## src/rtl/control_unit.sv

```systemverilog
// Hardwired Moore control sequencer: fetches through MAR/MDR into IR, then steps
// register-register ALU and MUL/DIV instructions, with a bounded wait on memory reads.
module control_unit #(
  parameter int unsigned STALL_LIMIT = 15
) (
  input  logic        clk,
  input  logic        reset,
  input  logic [31:0] IR,
  input  logic        mem_ready,
  input  logic        run,
  output logic        PCOut,
  output logic        MARIn,
  output logic        PCIn,
  output logic        MDRIn,
  output logic        MDRead,
  output logic        MDROut,
  output logic        IRIn,
  output logic        RYIn,
  output logic        ZLowIn,
  output logic        ZHighIn,
  output logic        ZLowOut,
  output logic        ZHighOut,
  output logic        LOWIn,
  output logic        HIIn,
  output logic [3:0]  reg_sel,
  output logic        reg_out,
  output logic        reg_in,
  output logic [3:0]  ALUcontrol,
  output logic        done,
  output logic        halted,
  output logic        fault
);

  localparam int unsigned CntW = (STALL_LIMIT > 1) ? $clog2(STALL_LIMIT + 1) : 1;
  localparam logic [CntW-1:0] WaitOne  = CntW'(1);
  localparam logic [CntW-1:0] WaitLast = CntW'(STALL_LIMIT - 1);

  localparam logic [3:0] StRst  = 4'd0;
  localparam logic [3:0] StIdle = 4'd1;
  localparam logic [3:0] StT0   = 4'd2;
  localparam logic [3:0] StT1   = 4'd3;
  localparam logic [3:0] StT2   = 4'd4;
  localparam logic [3:0] StT3   = 4'd5;
  localparam logic [3:0] StT4   = 4'd6;
  localparam logic [3:0] StT5   = 4'd7;
  localparam logic [3:0] StT6   = 4'd8;
  localparam logic [3:0] StHlt  = 4'd9;

  localparam logic [4:0] OpMul  = 5'b01110;
  localparam logic [4:0] OpDiv  = 5'b01111;
  localparam logic [4:0] OpHalt = 5'b11011;

  logic [3:0]      state_q, state_d;
  logic [CntW-1:0] wait_q, wait_d;
  logic            t1_first_q, t1_first_d;
  logic            is_md_q, is_md_d;
  logic            halted_q, halted_d;
  logic            fault_q, fault_d;

  logic [4:0] opcode;
  logic [3:0] ra, rb, rc;
  logic       op_alu, op_md, op_halt, op_legal;
  logic       unused_ir;

  assign opcode    = IR[31:27];
  assign ra        = IR[26:23];
  assign rb        = IR[22:19];
  assign rc        = IR[18:15];
  assign unused_ir = ^IR[14:0];

  assign op_alu   = (opcode >= 5'd3) && (opcode <= 5'd11);
  assign op_md    = (opcode == OpMul) || (opcode == OpDiv);
  assign op_halt  = (opcode == OpHalt);
  assign op_legal = op_alu || op_md;

  always_ff @(posedge clk or posedge reset) begin
    if (reset) begin
      state_q    <= StRst;
      wait_q     <= '0;
      t1_first_q <= 1'b0;
      is_md_q    <= 1'b0;
      halted_q   <= 1'b0;
      fault_q    <= 1'b0;
    end else begin
      state_q    <= state_d;
      wait_q     <= wait_d;
      t1_first_q <= t1_first_d;
      is_md_q    <= is_md_d;
      halted_q   <= halted_d;
      fault_q    <= fault_d;
    end
  end

  always_comb begin
    state_d    = state_q;
    wait_d     = wait_q;
    t1_first_d = 1'b0;
    is_md_d    = is_md_q;
    halted_d   = halted_q;
    fault_d    = fault_q;
    case (state_q)
      StRst, StIdle: begin
        if (run) state_d = StT0;
      end
      StT0: begin
        state_d    = StT1;
        wait_d     = '0;
        t1_first_d = 1'b1;
      end
      StT1: begin
        // PC was already bumped on T1 entry, so a timeout abandons the fetch as-is.
        if (mem_ready) begin
          state_d = StT2;
        end else if (wait_q == WaitLast) begin
          state_d = StIdle;
          fault_d = 1'b1;
        end else begin
          wait_d = wait_q + WaitOne;
        end
      end
      StT2: state_d = StT3;
      StT3: begin
        if (op_halt) begin
          state_d  = StHlt;
          halted_d = 1'b1;
        end else if (op_legal) begin
          state_d = StT4;
          is_md_d = op_md;
        end else begin
          state_d = StIdle;
          fault_d = 1'b1;
        end
      end
      StT4: state_d = StT5;
      StT5: begin
        if (is_md_q) state_d = StT6;
        else         state_d = run ? StT0 : StIdle;
      end
      StT6:  state_d = run ? StT0 : StIdle;
      StHlt: state_d = StHlt;
      default: state_d = StRst;
    endcase
  end

  always_comb begin
    PCOut      = 1'b0;
    MARIn      = 1'b0;
    PCIn       = 1'b0;
    MDRIn      = 1'b0;
    MDRead     = 1'b0;
    MDROut     = 1'b0;
    IRIn       = 1'b0;
    RYIn       = 1'b0;
    ZLowIn     = 1'b0;
    ZHighIn    = 1'b0;
    ZLowOut    = 1'b0;
    ZHighOut   = 1'b0;
    LOWIn      = 1'b0;
    HIIn       = 1'b0;
    reg_sel    = 4'd0;
    reg_out    = 1'b0;
    reg_in     = 1'b0;
    ALUcontrol = 4'd0;
    done       = 1'b0;
    case (state_q)
      StT0: begin
        PCOut      = 1'b1;
        MARIn      = 1'b1;
        ZLowIn     = 1'b1;
        ALUcontrol = 4'b0001;
      end
      StT1: begin
        ZLowOut = 1'b1;
        PCIn    = t1_first_q;
        MDRead  = 1'b1;
        MDRIn   = 1'b1;
      end
      StT2: begin
        MDROut = 1'b1;
        IRIn   = 1'b1;
      end
      StT3: begin
        if (op_legal) begin
          reg_sel = rb;
          reg_out = 1'b1;
          RYIn    = 1'b1;
        end
      end
      StT4: begin
        reg_sel    = rc;
        reg_out    = 1'b1;
        ALUcontrol = opcode[3:0];
        ZLowIn     = 1'b1;
        ZHighIn    = is_md_q;
      end
      StT5: begin
        ZLowOut = 1'b1;
        if (is_md_q) begin
          LOWIn = 1'b1;
        end else begin
          reg_sel = ra;
          reg_in  = 1'b1;
          done    = 1'b1;
        end
      end
      StT6: begin
        ZHighOut = 1'b1;
        HIIn     = 1'b1;
        done     = 1'b1;
      end
      default: ;
    endcase
  end

  assign halted = halted_q;
  assign fault  = fault_q;

endmodule

```

## config.mk

```make
export PLATFORM = asap7
export DESIGN_NAME = control_unit
export DESIGN_NICKNAME = d
export VERILOG_FILES = /design/src/rtl/control_unit.sv
export SDC_FILE = /design/constraint.sdc
export NUM_CORES = 1
export LEC_CHECK = 0
export BUFFER_PORTS_ARGS = -buffer_cell BUFx4_ASAP7_75t_R
export CAP_MARGIN = 40
export CORE_MARGIN = 1
export CORE_UTILIZATION = 40
export CORNER = TC
export CTS_BUF_LIST = BUFx16f_ASAP7_75t_R
export DETAILED_ROUTE_END_ITERATION = 16
export PLACE_DENSITY = 0.82
export SLEW_MARGIN = 20
export SYNTH_ARGS = -nofsm -noshare
export SYNTH_HDL_FRONTEND = slang
export SYNTH_SLANG_ARGS = --single-unit
```

## constraint.sdc

```tcl
# times in ps, capacitances in fF
create_clock -name clk -period 250 [get_ports clk]
set_input_delay 25 -clock clk [delete_from_list [all_inputs] [get_ports clk]]
set_output_delay 25 -clock clk [all_outputs]
set_load 1 [all_outputs]
```

After elaboration in Yosys (flattened, before gate mapping)
Cells that the tools add are included.
{"block": "classes", "muxes": 36, "order_cmp": 2, "n_reduce_logical": 14, "div_mod_pow": 0, "n_mul": 0, "n_addsub": 1, "bitwise": 1, "n_eq_ne": 20, "shift": 0}
{"operator": "two-way mux 4 bit", "count": 9}
{"operator": "one-hot mux 4 bit (9 select lines)", "count": 1}
{"operator": "two-way mux 1 bit", "count": 18}
{"operator": "== test 4 x 3 -> 1 bit, second input constant", "count": 4}
{"operator": "one-hot mux 4 bit (2 select lines)", "count": 2}
{"operator": "== test 4 bit, second input constant", "count": 3}
{"operator": "inequality test 2 bit, second input constant", "count": 6}
{"operator": "one-hot mux 4 bit (3 select lines)", "count": 1}
{"operator": "== test 5 x 4 -> 1 bit, second input constant", "count": 2}
{"operator": "== test 4 x 2 -> 1 bit, second input constant", "count": 2}
{"operator": "one-hot mux 1 bit (2 select lines)", "count": 3}
{"operator": "AND reduction 3 bit", "count": 2}
{"operator": "OR reduction 2 bit", "count": 3}
{"operator": "== test 5 bit, second input constant", "count": 1}
{"operator": ">= comparator 5 x 2 -> 1 bit, second input constant", "count": 1}
{"operator": "less-or-equal comparator 5 x 4 -> 1 bit, second input constant", "count": 1}
{"operator": "AND reduction 5 bit", "count": 1}
{"operator": "adder 4 x 1 -> 4 bit, second input constant", "count": 1}
{"operator": "== test 4 x 1 -> 1 bit, second input constant", "count": 1}
{"operator": "zero test 4 bit", "count": 1}
{"operator": "AND reduction 2 bit", "count": 2}
{"operator": "nonzero test 2 bit", "count": 2}
{"operator": "two-way mux 3 bit", "count": 1}
{"operator": "inequality test 3 bit, second input constant", "count": 1}
{"operator": "4 further kinds", "count": 5}
{"block": "totals", "input_bits": 36, "ff_bits": 12, "memories": 0, "output_inout_bits": 27, "ram_bits": 0, "mem_bits_ro": 0, "latchBits": 0, "wordCells": 80}

Longest topological paths before layout
Gate-level depths: netlist of run 1.
{"block": "logic_depth", "word_depth": 6, "ltp_mapped": 8}

Worst setup path after synthesis of run 1
No wires, ideal clock.
{"block": "synth_timing", "path_type": "register -> register", "from": "reg state_q[3]", "to": "reg fault_q, in the netlist fault", "required_time_ps": 224.4, "path_slack_ps": -10.6, "t_arrival_ps": 235.0, "stages_incl_launch_ff": 7, "path_buffers": 1, "path_cell_list": "DFFASRHQNx1 BUFx6f INVx3 OR5x1 OR5x1 AO221x1 NAND2x1"}
{"block": "synth_between", "elab_chain_len": 3}
{"item": "start, declared", "line": "53", "text": "logic [3:0] state_q, state_d;"}
{"item": "start signal, assigned", "line": "78", "text": "state_q <= StRst;"}
{"item": "start signal, assigned", "line": "85", "text": "state_q <= state_d;"}
{"item": "== test 4 x 2 -> 1 bit / == test 4 x 3 -> 1 bit (equally long branches)", "line": "101", "text": "case (state_q)"}
{"item": "inequality test 2 bit (no line) / nonzero test 2 bit (equally long branches)"}
{"item": "AND reduction 5 bit (no line)"}
{"item": "end signal, assigned", "line": "90", "text": "fault_q <= fault_d;"}
{"item": "end, declared", "line": "58", "text": "logic fault_q, fault_d;"}
Parallel ways exist; a longest one is shown, timed or not.
A chain may end at the register's enable or synchronous reset.

Final worst setup path of run 1
{"block": "layout_timing", "from": "reg state_q[0]", "to": "reg fault_q, in the netlist fault"}
The elaborated chain is that of the path after synthesis.

==> results.sh, run 1 <==
export IMPL_period_minus_slack_ps=278
export IMPL_grt_pass1_vias=1307
export IMPL_fp_dieW_um=7.80
export IMPL_grtUsageTotal_pct=7.72
export IMPL_crit_fanout=5
export IMPL_reg2reg_from="state_q[0]$_DFFE_PP0P_"
export IMPL_final_cell_mix="BUFx4 (27), BUFx3 (26), BUFx6f (17)"
export IMPL_outcome="finished, violations left"
export IMPL_rows=21
export IMPL_final_common_cell="BUFx4"
export IMPL_post_route_period_util_pct=111
export IMPL_dp_final_hpwl_um=284
export IMPL_slew_headroom_pct=67.9
export IMPL_antenna_cells=0
export IMPL_power_uw=520
export IMPL_fmax_mhz=3590
export IMPL_required_ps=263
export IMPL_hold_viol_final=0
export IMPL_hold_buffers=0
export IMPL_layout_drive_gt1_share_pct=59.1
export IMPL_synth_area_leaders="DFFASRHQNx1 (34%), AND3x1 (8.4%), AND2x2 (5.8%), BUFx6f (5.4%), AO222x2 (5.2%)"
export IMPL_cts_buffers=3
export IMPL_failed_checks="negative setup slack"
export IMPL_wl_um=421
export IMPL_fin_ws_ps=-28.5
export IMPL_die_height_um=7.80
export IMPL_root_buffer="BUFx16f"
export IMPL_syn_to_final_growth_pct=79.5
export IMPL_synth_distinct_cells=31
export IMPL_grt_pass1_wl_um=588
export IMPL_ys_warnings_count=1
export IMPL_die_area_sq_um=60.9
export IMPL_setup_viol=21
export IMPL_ant_nets=0
export IMPL_seq_area_frac_synth_pct=33.8
export IMPL_rsz0062_at_grt="yes"
export IMPL_place_congestion=0.517
export IMPL_dp_cells=209
export IMPL_start_util_pct=41.5
export IMPL_leakage_uw=0.0271
export IMPL_setup_tns_ps=-334
export IMPL_worst_pin_slew_ps=103
export IMPL_fin_hold_ws_ps=21.3
export IMPL_ys_ff_latch=12
export IMPL_wl_per_cell_um=1.85
export IMPL_post_route_drc_count=0
export IMPL_core_sq_um=32.5
export IMPL_cap_violations=0
export IMPL_h_tree_depth=1
export IMPL_syn_area_per_cell_sq_um=0.127
export IMPL_slew_viol_final=0
export IMPL_io_pins=63
export IMPL_clock_sinks=12
export IMPL_cts_tree="built"
export IMPL_vias=1414
export IMPL_reg2reg_depth=5
export IMPL_path_clk_slew_ps=8
export IMPL_reg2reg_to="fault$_DFFE_PP0P_"
export IMPL_syn_area_sq_um=13.5
export IMPL_hold_path_class="in2async"
export IMPL_finClkSkew_ps=0.860
export IMPL_cp_arrival_ps=292
export IMPL_fin_nets=224
export IMPL_clock_latency_ps=34
export IMPL_critPathCaptureType="flip-flop"
export IMPL_synth_cells=106
export IMPL_power_density_nw_per_um2=21500
export IMPL_via_per_inst=6.20
export IMPL_io_buffer_count=47
export IMPL_fin_area_sq_um=24.2
export IMPL_rrSetupSlack_ps=-28
export IMPL_clk_path_buf_depth=2
export IMPL_final_cells=228
export IMPL_synth_top_cell_by_area="DFFASRHQNx1"
export IMPL_dpl_cell_area_sq_um=20.0
export IMPL_path_class="reg2reg"
export IMPL_overflow=0
export IMPL_first_pass_iters=2
export IMPL_synth_top_area_share_pct=33.8
export IMPL_ir_drop_mv=19.5
export IMPL_start_kind="flip-flop"
export IMPL_drt_iter0_drc=36
export IMPL_grt_max_degree=13
synthesized netlist by cell type:
cell	n
OR3x1	1
AO22x1	1
OAI21x1	1
AO221x1	2
AND2x2	9
AND3x2	1
TIEHIx1	1
AO32x1	2
AND4x2	1
INVx1	15
NAND2x1	4
INVx3	1
OR4x1	5
OR5x1	2
OAI22x1	1
OA21x2	3
XNOR2x1	1
OA211x2	1
OR2x2	2
INVx2	1
BUFx6f	5
BUFx2	6
AND4x1	2
DFFASRHQNx1	12
NOR2x2	1
AND3x1	13
NOR3x1	1
AO21x1	5
OA22x2	1
AO222x2	4
AOI21x1	1
flip-flops by register name (all words and copies together), names as in the netlist:
| signal | count |
|---|---|
| state_q | 4 |
| wait_q | 4 |
| fault | 1 |
| halted | 1 |
| is_md_q | 1 |
| t1_first_q | 1 |
logic make-up (layout without fill, tap and decap cells):
kind of cell    count (synthesis)  in the layout  share of synthesized area (%)
other cells                     1             12                          0.325
xor+xnor                        1              1                           1.30
simple gates                   42             43                           29.8
flops                          12             12                           33.8
compound gates                 22             22                           20.3
buf+inv                        28             96                           14.5
how the worst max path moves through the flow:
stage,startpoint,end
6_report,state_q[0]$_DFFE_PP0P_,fault$_DFFE_PP0P_
5_1_grt,state_q[3]$_DFFE_PP0P_,reg_sel[1]
4_1_cts,state_q[3]$_DFFE_PP0P_,reg_sel[1]
3_5_place_dp,state_q[3]$_DFFE_PP0P_,reg_sel[1]
3_3_place_gp,state_q[3]$_DFFE_PP0P_,reg_sel[2]
2_1_floorplan,state_q[3]$_DFFE_PP0P_,fault$_DFFE_PP0P_
repair_timing:
item | in CTS | in global routing
setup buffers | 8 | 7
endpoints found under the setup margin | 23 | 24
gates cloned | 0 | 1
endpoints found under the hold margin | 0 | 0
gates resized for setup | 31 | 22
pin swaps | 17 | 9
report_power, final:
group	switching, uW	internal, uW	leakage, uW
clock	23.9	82.8	0.00153
sequential	15.1	69.8	0.00191
combinational	133	196	0.0237
routing by layer:
layer / GRT usage [%] / routed length [um] / up-vias
M1: - / - / 521
M2: 14.0 / 126 / 729
M3: 17.4 / 216 / 127
M4: 3.19 / 45 / 37
M5: 3.03 / 33 / 0
M6: 0 / 0 / 0
M7: 0 / 0 / -
stage by stage:
step / util, % / setup slack, ps
after floorplan: - / -6.80
after global placement: 61.8 / -7.58
after detailed placement: 61.8 / -11.7
after CTS: 69.9 / -26.8
after global routing: 74.5 / -33.9
final: 74.5 / -28.5
final cells by class:
class	count	area (sq um)
repair buffers	76	8.21
inverters	17	0.831
tie cells	12	0.525
multi-input cells	66	7.89
well taps	42	1.22
clock buffers	3	0.962
fillers	145	8.27
flip-flops and latches	12	4.55
critical path: stages, from the launching register on:
cell and delay [ps]:
DFFASRHQNx1 73, BUFx3 30, OR5x1 57, OR5x1 52, AO221x1 32, NAND2x1 12
Power figures use the tool's default switching activity.
==> run 2, diff against run 1 <==
--- a/config.mk
+++ b/config.mk
@@ -12,6 +12,7 @@
 export CORNER = TC
 export CTS_BUF_LIST = BUFx16f_ASAP7_75t_R
 export DETAILED_ROUTE_END_ITERATION = 16
+export MAX_ROUTING_LAYER = M5
 export PLACE_DENSITY = 0.82
 export SLEW_MARGIN = 20
 export SYNTH_ARGS = -nofsm -noshare
==> results.sh, run 2 (synthesis gave the netlist of run 1 again) <==
export IMPL_power_density_nw_per_um2=21300
export IMPL_dp_final_hpwl_um=284
export IMPL_final_common_cell="BUFx4"
export IMPL_fin_ws_ps=-32.6
export IMPL_grtUsageTotal_pct=9.76
export IMPL_cts_buffers=3
export IMPL_clock_sinks=12
export IMPL_worst_pin_slew_ps=103
export IMPL_via_per_inst=6.12
export IMPL_setup_tns_ps=-298
export IMPL_drt_iter0_drc=17
export IMPL_rows=21
export IMPL_cpMostUsedCell="OR5x1"
export IMPL_root_buffer="BUFx16f"
export IMPL_path_clk_slew_ps=8
export IMPL_setup_viol=19
export IMPL_io_pins=63
export IMPL_reg2reg_to="fault$_DFFE_PP0P_"
export IMPL_critPathTopFamily="simple AND/OR/NAND/NOR gates"
export IMPL_fp_dieW_um=7.80
export IMPL_fin_hold_ws_ps=21.8
export IMPL_slew_headroom_pct=67.8
export IMPL_hold_path_class="in2async"
export IMPL_reg_largest_list="state_q x4, wait_q x4"
export IMPL_antenna_cells=0
export IMPL_place_congestion=0.554
export IMPL_required_ps=264
export IMPL_first_pass_iters=2
export IMPL_start_kind="flip-flop"
export IMPL_critPathLaunch="state_q[0]$_DFFE_PP0P_"
export IMPL_dpl_cell_area_sq_um=20.0
export IMPL_core_sq_um=32.5
export IMPL_post_route_period_util_pct=113
export IMPL_syn_to_final_growth_pct=80.4
export IMPL_reg2reg_depth=5
export IMPL_grt_pass1_vias=1291
export IMPL_io_buffer_count=47
export IMPL_layout_drive_gt1_share_pct=59.2
export IMPL_leakage_uw=0.0275
export IMPL_cts_tree="built"
export IMPL_clk_path_buf_depth=2
export IMPL_wl_um=393
export IMPL_cap_violations=0
export IMPL_outcome="finished, violations left"
export IMPL_path_class="reg2reg"
export IMPL_fin_nets=222
export IMPL_hold_buffers=0
export IMPL_finClkSkew_ps=0.950
export IMPL_slew_viol_final=0
export IMPL_cp_arrival_ps=296
export IMPL_wl_per_cell_um=1.74
export IMPL_hold_viol_final=0
export IMPL_grt_max_degree=13
export IMPL_overflow=0
export IMPL_die_height_um=7.80
export IMPL_critPathCaptureType="flip-flop"
export IMPL_path_buf_inv=1
export IMPL_start_util_pct=41.5
export IMPL_ir_drop_mv=21.0
export IMPL_failed_checks="negative setup slack"
export IMPL_crit_fanout=5
export IMPL_rsz0062_at_grt="yes"
export IMPL_post_route_drc_count=0
export IMPL_die_area_sq_um=60.9
export IMPL_seq_area_sq_um=4.55
export IMPL_clock_latency_ps=35
export IMPL_final_cell_mix="BUFx4 (27), BUFx3 (24), BUFx6f (21)"
export IMPL_cpPeakStageDelay_ps=73
export IMPL_fillers=134
export IMPL_endpoint="fault$_DFFE_PP0P_"
export IMPL_period_minus_slack_ps=283
export IMPL_path_cells="BUFx3 > OR5x1 > OR5x1 > AO221x1 > NAND2x1"
export IMPL_fmax_mhz=3540
export IMPL_grt_pass1_wl_um=573
export IMPL_fin_area_sq_um=24.3
export IMPL_reg2reg_from="state_q[0]$_DFFE_PP0P_"
export IMPL_cp_depth=5
export IMPL_rrSetupSlack_ps=-33
export IMPL_h_tree_depth=1
export IMPL_multi_input_area_sq_um=8.05
export IMPL_crit_path_top_delay_cell="DFFASRHQNx1"
export IMPL_ant_nets=0
export IMPL_vias=1384
-- run 2: metrics by stage --
step	instances	power, uW	utilization [%]	setup slack, ps
4_1_cts	221	471	70.1	-26.9
3_3_place_gp	209	314	61.8	-7.61
6_report	226	518	74.9	-32.6
3_5_place_dp	209	317	61.8	-11.8
5_1_grt	226	532	74.9	-36.0
2_1_floorplan	117	237	-	-6.80
-- run 2: where the power goes --
group          leakage, uW  total (uW)  switching (uW)  internal, uW
sequential         0.00191        84.4            14.7          69.7
combinational       0.0241         326             131           195
clock              0.00153         107            24.4          82.8
total               0.0275         518             170           348
-- run 2: how the worst min path moves through the flow --
| stage | end | slack [ps] | depth (start not counted) |
|---|---|---|---|
| 3_5_place_dp | fault$_DFFE_PP0P_ | 56 | 1 |
| 4_1_cts | t1_first_q$_DFF_PP0_ | 22 | 2 |
| 5_1_grt | wait_q[1]$_DFFE_PP0P_ | 23 | 2 |
| 6_report | wait_q[1]$_DFFE_PP0P_ | 22 | 2 |
| 2_1_floorplan | fault$_DFFE_PP0P_ | 29 | 1 |
| 3_3_place_gp | fault$_DFFE_PP0P_ | 56 | 1 |
-- run 2: layout make-up --
class,count,share of cell area (%)
clock buffer,3,3.96
inverter,17,3.48
multi-input combinational,66,33.1
sequential,12,18.7
tap,42,5.04
tie,12,2.16
timing repair buffer,74,33.5
-- run 2: what timing repair did --
action,4_1_cts,5_1_grt
pin swaps,17,14
resized for setup,31,29
setup endpoints to repair,23,25
cloned,0,1
setup buffers,9,5
-- run 2: layer usage --
layer | vias up | GRT usage, % | routed length [um]
M4 | 35 | 2.71 | 40
M7 | - | - | 0
M6 | 0 | - | 0
M2 | 724 | 14.2 | 121
M1 | 517 | - | -
M3 | 108 | 16.5 | 201
M5 | 0 | 2.95 | 30
